[src/rtl/dino_jump_ctrl.sv]
// Jump controller for the dino runner: edge-triggered take-off, rise/fall kinematics, landing pulses.
// Optional macro JUMP_BUFFER_EN remembers a press made while falling and launches on the tick after landing.
module dino_jump_ctrl #(
    parameter int Y_W      = 8,
    parameter int JUMP_VEL = 12,
    parameter int GRAVITY  = 1,
    parameter int MAX_FALL = 15,
    parameter int MAX_Y    = 200
) (
    input  logic           clk,
    input  logic           rst,
    input  logic           jump_pressed,
    input  logic           tick,
    input  logic           game_active,
    output logic [Y_W-1:0] dino_y,
    output logic           airborne,
    output logic           jump_start,
    output logic           land,
    output logic [1:0]     state_dbg
);

    localparam logic [1:0] ST_GROUND = 2'd0;
    localparam logic [1:0] ST_RISE   = 2'd1;
    localparam logic [1:0] ST_FALL   = 2'd2;

    localparam logic [Y_W-1:0] JV = Y_W'(JUMP_VEL);
    localparam logic [Y_W-1:0] GR = Y_W'(GRAVITY);
    localparam logic [Y_W-1:0] MF = Y_W'(MAX_FALL);
    localparam logic [Y_W-1:0] MY = Y_W'(MAX_Y);
    localparam logic [Y_W-1:0] TAKEOFF_Y = (JUMP_VEL < MAX_Y) ? JV : MY;

    logic [1:0]     state;
    logic [Y_W-1:0] vel;
    logic           jump_prev;
    logic           req;
    logic           buf_q;
    logic           jump_edge;
    logic           step;
    logic           launch;
    logic [Y_W:0]   rise_sum;
    logic [Y_W-1:0] rise_y;
    logic [Y_W:0]   fall_sum;
    logic [Y_W-1:0] fall_vel;

    assign jump_edge = jump_pressed & ~jump_prev;
    assign step      = tick & game_active;
    assign launch    = step && (state == ST_GROUND) && (req || jump_edge || buf_q);
    assign airborne  = (state == ST_RISE) || (state == ST_FALL);
    assign state_dbg = state;

    // Sums carry one extra bit so saturation is decided before any wrap.
    assign rise_sum = {1'b0, dino_y} + {1'b0, vel};
    assign rise_y   = (rise_sum > {1'b0, MY}) ? MY : rise_sum[Y_W-1:0];
    assign fall_sum = {1'b0, vel} + {1'b0, GR};
    assign fall_vel = (fall_sum > {1'b0, MF}) ? MF : fall_sum[Y_W-1:0];

    always_ff @(posedge clk) begin
        if (!rst) begin
            state      <= ST_GROUND;
            dino_y     <= '0;
            vel        <= '0;
            jump_prev  <= 1'b0;
            req        <= 1'b0;
            jump_start <= 1'b0;
            land       <= 1'b0;
        end else begin
            jump_prev  <= jump_pressed;
            jump_start <= 1'b0;
            land       <= 1'b0;

            if (!game_active) begin
                req <= 1'b0;
            end else if (state == ST_GROUND) begin
                if (launch)         req <= 1'b0;
                else if (jump_edge) req <= 1'b1;
            end

            if (step) begin
                case (state)
                    ST_GROUND: begin
                        if (launch) begin
                            state      <= ST_RISE;
                            dino_y     <= TAKEOFF_Y;
                            vel        <= JV - GR;
                            jump_start <= 1'b1;
                        end
                    end
                    ST_RISE: begin
                        dino_y <= rise_y;
                        if (vel <= GR) begin
                            vel   <= '0;
                            state <= ST_FALL;
                        end else begin
                            vel <= vel - GR;
                        end
                    end
                    ST_FALL: begin
                        if (dino_y <= vel) begin
                            dino_y <= '0;
                            vel    <= '0;
                            state  <= ST_GROUND;
                            land   <= 1'b1;
                        end else begin
                            dino_y <= dino_y - vel;
                            vel    <= fall_vel;
                        end
                    end
                    default: state <= ST_GROUND;
                endcase
            end
        end
    end

`ifdef JUMP_BUFFER_EN
    // A press while falling is held until the first tick back on the ground.
    always_ff @(posedge clk) begin
        if (!rst) begin
            buf_q <= 1'b0;
        end else if (!game_active || launch) begin
            buf_q <= 1'b0;
        end else if (state == ST_FALL && jump_edge) begin
            buf_q <= 1'b1;
        end
    end
`else
    assign buf_q = 1'b0;
`endif

endmodule
[config.mk]
export PLATFORM = asap7
export DESIGN_NAME = dino_jump_ctrl
export DESIGN_NICKNAME = d
export VERILOG_FILES = /design/src/rtl/dino_jump_ctrl.sv
export SDC_FILE = /design/constraint.sdc
export NUM_CORES = 1
export LEC_CHECK = 0
export ABC_AREA = 1
export BUFFER_PORTS_ARGS = -buffer_cell BUFx2_ASAP7_75t_R
export CAP_MARGIN = 20
export CORE_UTILIZATION = 55
export CORNER = BC
export DETAILED_ROUTE_END_ITERATION = 12
export PLACE_DENSITY = 0.75
export RECOVER_POWER = 100
export SLEW_MARGIN = 20
export SYNTH_ARGS = -nofsm -noshare
export SYNTH_HDL_FRONTEND = slang
export SYNTH_SLANG_ARGS = --single-unit
[constraint.sdc]
# times in ps, capacitances in fF
create_clock -name clk -period 728 [get_ports clk]
set_clock_uncertainty 15 [all_clocks]
set_input_delay 36.4 -clock clk [delete_from_list [all_inputs] [get_ports clk]]
set_output_delay 36.4 -clock clk [all_outputs]
set_load 2 [all_outputs]
==> key figures, run 1 <==
STA
  • RSZ-0062 raised after global routing: no
  • Minimum clock period: roughly 340 ps
  • Fin Setup TNS: 0 ps
  • F_max: ~3000 MHz
  • Max Transition Viols Final: 0
  • Final Hold Fails: 0
  • Worst slew margin relative to its limit: between 60% and 70%
  • Fin crit share: 46.4%
  • Setup ws final: between 300 and 400 ps
  • Measured slew at the worst slew-check pin: roughly 110 ps
  • Setup violators final: 0

Synth
  • Mapped Area: between 30 and 40 sq um
  • Ranking of synthesized cells by area: DFFHQNx1, AOI21x1, XOR2x2, NAND2x1, NOR2x1
  • Avg Inst Size Synth: 0.114 sq um
  • Cells after synthesis: around 300
  • Synth Flop Type: DFFHQNx1
  • Area share of the largest cell type after synthesis: 18.6%
  • Syn_nets: 309
  • FFs w/ async S/R, synth: 0%
  • Synth Register Bits: 22
  • Register area share after synthesis: between 10% and 20%
  • Yosys warnings: 1
  • Post-synth top cells: INVx1, NAND2x1, AOI21x1, NOR2x1, AO21x1
  • Cell variety after synth: 33
  • Leading area contributor after synthesis: DFFHQNx1
  • Most common cell in the synthesized netlist: INVx1

Routing
  • DR vias/cell: 6.43
  • DR pass1 iterations: 2
  • DRT antenna net count: 0
  • WL M4: around 48 microns
  • Residual DRC: 0
  • Vias: 2372
  • Post-Route WL: between 500 and 600 microns
  • Routed M2 length: between 200 and 250 microns
  • M3 routed WL: between 300 and 400 microns
  • Initial drt markers: 25
  • DR WL/cell: ~1.6 microns

CTS
  • Worst skew pair latency: between 30 and 40 ps
  • Clock tree sinks: 22
  • Clock transition at the registers of the reported paths: 32 ps
  • Clk root buf: BUFx2
  • Setup Buffers After CTS: 0
  • Num CTS Buffers: 3
  • CTS tree: built
  • Worst-case clock buffer depth: 2
  • Number of H-tree levels: 1

Run
  • Max-Cap Viols: 0

Layout
  • Syn-to-layout area delta: 4.06%
  • Final #Nets: 320
  • Multi-input logic area: approximately 24 sq um
  • Final Util: just under 60%
  • Filler cells: between 300 and 400
  • Storage cell area: roughly 6.4 sq um
  • Share of cells above drive strength 1: between 20% and 30%
  • Antenna diodes: 0

Worst hold path
  • Hold Path Depth: 3
  • Hold Crit Class: input port to flip-flop
  • Hold_sp: jump_pressed
  • WHS Endpoint: jump_prev

Power and ir drop
  • Logic pwr share: between 40% and 50%
  • Leakage: 23.3 nW
  • Sw Ratio: a little under two fifths
  • Clock share of power: 16.8%
  • VDD IR max: between 0.0009 and 0.001 V
  • Psw: roughly 50 uW
  • Int Power: 83.0 uW
  • Pwr dens: roughly 3700 mW/mm^2
  • Sequential fraction of design power: between 30% and 40%

Die
  • Initial Utilization: a little under three fifths
  • Die area: 98.2 sq um
  • I/O pins: 18
  • Core Area: approximately 60 sq um
  • Rows: 29
  • Die Y-Extent: just under 10 microns
  • Die Wd: just under 10 microns

Outcome
  • Status: complete, no violations

Setup path
  • Worst Path Class, Setup: flip-flop to flip-flop
  • CP Launch Type: flip-flop
  • Register-to-Register Setup Slack: 390 ps
  • Reg-to-Reg Start: vel[1]
  • Crit. End Element: flip-flop
  • Worst Reg2Reg Path Length in Cells: 10
  • Critical Path RT: 741 ps
  • WP data arrival: about 350 ps
  • CP Max Fanout: 11
  • Worst r2r dst: state_dbg[1]

Global routing
  • Vias in the first global route: 2206
  • GRT Util Overall: 7.80%
  • Grt ovf: 0
  • First-pass GRT wire length: ~990 microns
  • Largest net degree at the start of global routing: 18

Placed design
  • Input/output buffers: 17
  • Global placement routability congestion: 0.567
  • Hpwl dp: between 400 and 500 microns
  • Setup WS pre-CTS: 415 ps
[power by group through the flow]
stage	logic [mW]	clock network (mW)	registers [mW]
after floorplan	0.0568	0	0.0522
after global placement	0.0579	0	0.0543
after detailed placement	0.0580	0	0.0544
after CTS	0.0584	0.0230	0.0526
after global routing	0.0601	0.0244	0.0529
final	0.0579	0.0223	0.0526
[critical path, cell delays in order (launching register included)]
cell and delay (ps):
DFFHQNx1 75, XOR2x2 39, NOR2x1 11, AOI22x1 14
FAx1 25, NAND2x1 19, AOI21x1 14, NAND2x1 20
INVx1 44, OR4x1 39, AOI21x1 9
[through the flow]
step	hold WS (ps)	cell area, sq um	instances	total power, mW
6_report	9.02	35.8	369	0.133
5_1_grt	7.12	35.8	369	0.137
3_3_place_gp	37.2	35.5	363	0.112
4_1_cts	8.47	36.0	369	0.134
3_5_place_dp	38.1	35.5	363	0.112
2_1_floorplan	21.4	34.4	301	0.109
[timing repair]
action | 4_1_cts | 5_1_grt
hold endpoints to repair | 3 | 0
resized for setup | 0 | 0
hold buffers | 2 | 0
[worst max-delay path by stage]
stage | slack (ps) | endpoint | startpoint | cells after the start
2_1_floorplan | 431 | dino_y[7] | vel[1] | 14
3_3_place_gp | 418 | dino_y[7] | vel[1] | 13
3_5_place_dp | 415 | dino_y[7] | vel[1] | 13
4_1_cts | 414 | dino_y[7] | vel[1] | 13
5_1_grt | 378 | state_dbg[1] | vel[1] | 10
6_report | 390 | state_dbg[1] | vel[1] | 10
[layout make-up]
class	count	share of cell area (%)
Multi-Input combinational cell	220	67.0
Tap cell	58	4.72
Timing Repair Buffer	19	3.86
Clock inverter	1	0.203
Clock buffer	3	0.610
Inverter	46	5.66
Sequential cell	22	17.9
[routing by layer]
metal  track usage (%)  up-vias  part of all wire [%]
M2                17.2     1291                    38
M1                   -      972                     -
M4                1.61       15                   8.1
M7                   0        -                     0
M3                16.6       94                    51
M5                2.24        0                   2.5
M6                   0        0                     0
[cell families after synthesis]
logic type	synth area share (%)
DFF	18.6
AOI/OAI and AO/OA	27.5
adders and majority gates	3.30
buffers and inverters	11.4
xor gates and xnor gates	11.2
and+or+nand+nor	28.0
[flip-flops by register name, summed over array words and instances (netlist names)]
name,count
state_dbg,2
vel,8
land,1
dino_y,8
req,1
jump_prev,1
jump_start,1
[placed cells by master, fill, tap and decap left out, types with 2 or more instances in the layout]
| cell type | synthesis | layout |
|---|---|---|
| MAJx2 | 4 | 4 |
| INVx1 | 43 | 45 |
| BUFx2 | 3 | 22 |
| AND2x2 | 13 | 13 |
| OA211x2 | 2 | 2 |
| DFFHQNx1 | 22 | 22 |
| OA21x2 | 8 | 8 |
| XNOR2x2 | 3 | 3 |
| NAND3x1 | 3 | 3 |
| AND2x4 | 2 | 2 |
| NAND2x1 | 38 | 39 |
| AOI211x1 | 2 | 2 |
| AOI22x1 | 2 | 2 |
| OAI21x1 | 15 | 15 |
| XOR2x2 | 21 | 21 |
| FAx1 | 3 | 3 |
| AO21x1 | 26 | 26 |
| NOR2x2 | 3 | 3 |
| AND3x1 | 9 | 9 |
| AOI21x1 | 31 | 31 |
| NOR2x1 | 28 | 28 |
No activity file was read; power rests on OpenSTA's default activity.
==> run 2: changes to the inputs <==
Settings changed: ABC_AREA 1 to 0, PLACE_DENSITY 0.75 to 0.76.
Clock period 728 ps to 350 ps, I/O delays scaled along.
==> run 2 against run 1 <==
Worst setup slack worse by 350 ps. Register-to-register slack worse by 350 ps. Wire length is 2.4% lower. Final cell count is 15% lower. Via count is 3.7% lower. Clock power is 110% higher. Power is 87% higher. Core utilization is 1.8 points higher. Flip-flop and latch count stayed put. Sequential power is 100% higher. Critical path depth is 1 higher. Sequential share of layout area is 2.1 points higher.
==> key figures, run 2 <==
Outcome
  • Status: complete, no violations

Worst hold path
  • Hold Path Depth: 4
  • WHS Endpoint: jump_prev
  • Hold Crit Class: input port to flip-flop
  • Hold_sp: jump_pressed

Die
  • Core Area: 53.5 sq um
  • Die Wd: between 9 and 10 microns
  • I/O pins: 18
  • Rows: 27
  • Die Y-Extent: ~9.4 microns
  • Die area: between 80 and 90 sq um
  • Initial Utilization: between 50% and 60%

Setup path
  • WP data arrival: about 330 ps
  • CP Max Fanout: 12
  • CP Launch Type: flip-flop
  • Crit path launch: vel[0]
  • CP peak stage delay: between 40 and 50 ps
  • Crit-path cells: INVx1, OA211x2, AO21x1, MAJx2, FAx1, MAJx2, OA221x2, OA21x2, NOR2x1, AOI21x1, OA21x2
  • Register-to-Register Setup Slack: around 42 ps
  • Slowest CP cell: DFFHQNx1
  • Crit. End Element: flip-flop
  • Worst Reg2Reg Path Length in Cells: 11
  • Worst r2r dst: state_dbg[1]
  • Worst Path Class, Setup: flip-flop to flip-flop
  • Critical Path RT: approximately 370 ps
  • Reg-to-Reg Start: vel[0]

Placed design
  • Input/output buffers: 17
  • Global placement routability congestion: between 0.5 and 0.6
  • Hpwl dp: roughly 420 microns

Routing
  • Routed M2 length: between 200 and 250 microns
  • Residual DRC: 0
  • DR pass1 iterations: 3
  • DRT antenna net count: 0
  • DR vias/cell: approximately 7.3
  • DR WL/cell: about 1.8 microns
  • M3 routed WL: around 300 microns
  • Post-Route WL: about 580 microns
  • Initial drt markers: 47
  • WL M4: ~36 microns
  • Vias: 2285

Layout
  • Final #Nets: 270
  • Most common cell after layout, fill and taps aside: BUFx2
  • Syn-to-layout area delta: 7.17%
  • Commonest cells after routing, fill and taps aside: BUFx2, INVx1, DFFHQNx1, OA21x2, AO21x1
  • Share of cells above drive strength 1: a little under half
  • Antenna diodes: 0
  • Filler cells: 294
  • Final Util: about three fifths

CTS
  • Setup Buffers After CTS: 0
  • Worst skew pair latency: between 30 and 40 ps
  • Worst-case clock buffer depth: 2
  • Clock tree sinks: 22
  • Num CTS Buffers: 3
  • Number of H-tree levels: 1
  • Clock transition at the registers of the reported paths: 33 ps
  • Clk root buf: BUFx2
  • CTS tree: built

Synth
  • Yosys warnings: 1
  • Most common cell in the synthesized netlist: DFFHQNx1
  • Post-synth top cells: DFFHQNx1, INVx1, OA21x2, AO21x1, NAND2x1
  • Cell variety after synth: 33
  • Synth Flop Type: DFFHQNx1
  • Cells after synthesis: ~250
  • Ranking of synthesized cells by area: DFFHQNx1, XOR2x2, OA21x2, AO21x1, MAJx2
  • Avg Inst Size Synth: around 0.12 sq um
  • Leading area contributor after synthesis: DFFHQNx1
  • Register area share after synthesis: a little over a fifth
  • Syn_nets: between 200 and 300
  • FFs w/ async S/R, synth: 0%
  • Mapped Area: between 20 and 30 sq um
  • Synth Register Bits: 22
  • Area share of the largest cell type after synthesis: between 20% and 30%

STA
  • Max Transition Viols Final: 0
  • Worst slew margin relative to its limit: roughly 71%
  • Measured slew at the worst slew-check pin: 93.1 ps
  • Minimum clock period: 308 ps
  • F_max: about 3200 MHz
  • Fin Setup TNS: 0 ps
  • RSZ-0062 raised after global routing: no
  • Setup violators final: 0
  • Final Hold Fails: 0
  • Fin crit share: between 80% and 90%

Global routing
  • Largest net degree at the start of global routing: 22
  • Grt ovf: 0
  • Vias in the first global route: ~2000
  • First-pass GRT wire length: roughly 950 microns
  • GRT Util Overall: just over 8%

Power and ir drop
  • Pwr dens: approximately 7700 mW/mm^2
  • VDD IR max: ~0.0019 V
  • Final Power: 248 uW
  • Leakage: 22.3 nW

Run
  • Max-Cap Viols: 0
==> run 2: power breakdown <==
part	total (mW)	switching [mW]	leakage [nW]	internal, mW
Combinational	0.0950	0.0460	18.5	0.0490
Sequential	0.106	0.00574	3.60	0.0999
Clock	0.0475	0.0340	0.179	0.0135
==> run 2: how the worst max path moves through the flow <==
stage	slack, ps	end	cells after the start
6_report	42	state_dbg[1]	11
5_1_grt	30	dino_y[3]	11
4_1_cts	43	state_dbg[1]	11
3_5_place_dp	41	state_dbg[1]	11
3_3_place_gp	44	state_dbg[1]	11
2_1_floorplan	29	dino_y[3]	13
==> run 2: timing repair <==
item | CTS | global route
endpoints found under the hold margin | 6 | 0
gates resized for setup | 0 | 0
hold buffers | 7 | 0
==> run 2: cell families after synthesis <==
| group | after synthesis | share of synthesized area, % |
|---|---|---|
| compound gates | 74 | 28.3 |
| xor+xnor | 22 | 11.8 |
| fa+ha+maj | 15 | 7.32 |
| buf+inv | 43 | 10.3 |
| flops | 22 | 21.5 |
| simple gates | 69 | 20.8 |
==> run 2: layout make-up <==
| type | instances | area (sq um) | area share [%] |
|---|---|---|---|
| Multi-Input combinational cell | 180 | 20.4 | 63.6 |
| Sequential cell | 22 | 6.42 | 20.0 |
| Timing Repair Buffer | 30 | 2.26 | 7.06 |
| Tap cell | 54 | 1.57 | 4.92 |
| Inverter | 25 | 1.11 | 3.46 |
| Clock buffer | 3 | 0.219 | 0.683 |
| Clock inverter | 1 | 0.0729 | 0.228 |
==> run 2: metrics by stage <==
stage	instances	cell area, sq um	worst slack [ps]	hold slack (ps)
after global placement	304	31.3	43.7	15.4
after global routing	315	32.0	29.7	0.338
after detailed placement	304	31.3	40.7	14.9
after CTS	315	32.1	42.7	0.337
after floorplan	245	29.9	28.5	2.05
final	315	32.0	41.6	0.977
==> run 2: layer usage <==
metal / vias to the layer above / track usage, % / part of all wire, %
M1: 876 / - / -
M2: 1288 / 19.2 / 41
M3: 105 / 17.1 / 51
M4: 16 / 1.36 / 6.2
M5: 0 / 2.06 / 2.2
M6: 0 / 0 / 0
M7: - / 0 / 0
==> run 2: critical path: cells and delay by family (launching register included) <==
family          cells  cell delay, ps
buf+inv             1              19
fa+ha+maj           3              72
compound gates      6             130
flops               1              44
simple gates        1              22
==> run 3: changes to the inputs <==
Settings changed: CTS_BUF_LIST set to BUFx16f_ASAP7_75t_R, GPL_TIMING_DRIVEN set to 0, SKIP_CTS_REPAIR_TIMING set to 1.
==> run 3 against run 2 <==
Wire length up 1.7%. Final cell count up 3.2%. Die area unchanged. Clock power rose to 2.5 times the previous value. Maximum frequency down 7.6%. Register-to-register slack worse by 25 ps. Power up 31%. Non-clock buffer count up 10. Core utilization up 3.5 points. Sequential share of layout area down 1.1 points. Critical endpoint is now dino_y[3]. Largest cell class unchanged. Largest power group is now clock.
==> key figures, run 3 (synthesis gave the netlist of run 2 again) <==
Global routing
  • Grt ovf: 0
  • Vias in the first global route: between 2000 and 2500
  • Most used routing layer in global routing: M2
  • First-pass GRT wire length: roughly 940 microns
  • GR Util M3: about 17%
  • M4 Usage GRT: under 10%
  • GRT M2 Usage: approximately a fifth
  • GRT Util Overall: 8.37%
  • Largest net degree at the start of global routing: 14

Die
  • Die Y-Extent: roughly 9.4 microns
  • I/O pins: 18
  • Die Wd: 9.37 microns
  • Initial Utilization: between 50% and 60%
  • Die area: just under 90 sq um
  • Core Area: around 54 sq um
  • Rows: 27

Placed design
  • Global placement routability congestion: around 0.53
  • Hpwl dp: around 450 microns
  • Setup WS pre-CTS: approximately 14 ps
  • Input/output buffers: 17
  • Placed Area: approximately 33 sq um

Worst hold path
  • Hold Path Depth: 4
  • Hold_sp: game_active
  • Hold Crit Class: input port to flip-flop
  • WHS Endpoint: req

CTS
  • Number of H-tree levels: 1
  • Clock tree sinks: 22
  • Clock transition at the registers of the reported paths: between 9 and 10 ps
  • Num CTS Buffers: 3
  • Clk root buf: BUFx16f
  • CTS tree: built
  • Worst-case clock buffer depth: 2
  • Worst skew pair latency: ~29 ps

Layout
  • Final #Nets: 280
  • Cell area after layout: about 34 sq um
  • Share of cells above drive strength 1: 48.0%
  • Final Util: 63.4%
  • Antenna diodes: 0
  • Commonest cells after routing, fill and taps aside: BUFx2, INVx1, DFFHQNx1, OA21x2, AO21x1
  • Most common cell after layout, fill and taps aside: BUFx2
  • Syn-to-layout area delta: 13.5%

Routing
  • DRT antenna net count: 0
  • Vias: about 2300
  • DR pass1 iterations: 4
  • Post-Route WL: 590 microns
  • Residual DRC: 0
  • DR vias/cell: ~7
  • Routed M2 length: approximately 240 microns
  • DR WL/cell: approximately 1.8 microns
  • Initial drt markers: 58
  • WL M4: between 40 and 50 microns
  • M3 routed WL: 296 microns

Run
  • Max-Cap Viols: 0

STA
  • Worst slew margin relative to its limit: 82.9%
  • Max Transition Viols Final: 0
  • Setup violators final: 0
  • RSZ-0062 raised after global routing: no
  • Minimum clock period: 334 ps
  • Fin Setup TNS: 0 ps
  • Setup ws final: roughly 16 ps
  • F_max: roughly 3000 MHz
  • Measured slew at the worst slew-check pin: between 50 and 60 ps
  • Fin crit share: 95.4%
  • Final Hold Fails: 0

Setup path
  • Worst Reg2Reg Path Length in Cells: 13
  • CP Max Fanout: 10
  • Reg-to-Reg Start: vel[1]
  • Critical Path RT: ~360 ps
  • WP data arrival: approximately 340 ps
  • Crit. End Element: flip-flop
  • CP Launch Type: flip-flop
  • Worst Path Class, Setup: flip-flop to flip-flop
  • Register-to-Register Setup Slack: ~16 ps
  • Worst r2r dst: dino_y[3]

Outcome
  • Status: complete, no violations

Power and ir drop
  • Pwr dens: 9590 mW/mm^2
  • Leakage: ~25 nW
  • VDD IR max: 0.00322 V
  • Final Power: roughly 330 uW
[run 3: changes by cell type in the layout (fill, tap and decap cells not counted), sizes merged]
cell | before | now
BUF | 33 | 43
[run 3: final cells by class]
| type | count | area, sq um |
|---|---|---|
| clock buffer | 3 | 0.962 |
| multi-input combinational | 180 | 20.4 |
| fill | 294 | 19.6 |
| tap | 54 | 1.57 |
| buffer | 18 | 1.78 |
| sequential | 22 | 6.42 |
| clock inverter | 1 | 0.0729 |
| inverter | 25 | 1.14 |
| timing repair buffer | 22 | 1.60 |
[run 3: how the worst max path moves through the flow]
stage	start	to	slack, ps	depth (start not counted)
final	vel[1]	dino_y[3]	16	13
after global placement	vel[1]	vel[2]	14	12
after CTS	vel[1]	dino_y[3]	18	13
after global routing	vel[1]	dino_y[3]	8	13
after detailed placement	vel[1]	vel[2]	14	12
after floorplan	vel[1]	dino_y[3]	29	13
[run 3: layer usage]
layer,up-vias,share of wire (%)
M7,-,0
M6,0,0
M5,0,2.0
M4,19,7.3
M3,119,50
M2,1251,40
M1,896,-
[run 3: critical path, cell delays in order (launching register included)]
cell and delay [ps]:
DFFHQNx1 54, BUFx4f 24, INVx1 15, OA211x2 25, AO21x1 17, MAJx2 22, FAx1 24, MAJx2 28
OA221x2 19, OA21x2 20, BUFx6f 17, AOI21x1 9, AO221x1 24, AOI21x1 10
[run 3: stage by stage]
step | instances | hold WS [ps]
6_report | 325 | 7.95
3_5_place_dp | 316 | 15.2
2_1_floorplan | 245 | 2.05
5_1_grt | 325 | 8.36
4_1_cts | 320 | -16.3
3_3_place_gp | 316 | 15.4
[run 3: power by group]
part	switching [mW]	total (mW)	internal [mW]	leakage, nW
clock	0.0406	0.120	0.0798	1.03
sequential	0.00416	0.105	0.101	3.60
combinational	0.0485	0.0998	0.0513	20.2
total	0.0933	0.325	0.232	24.8
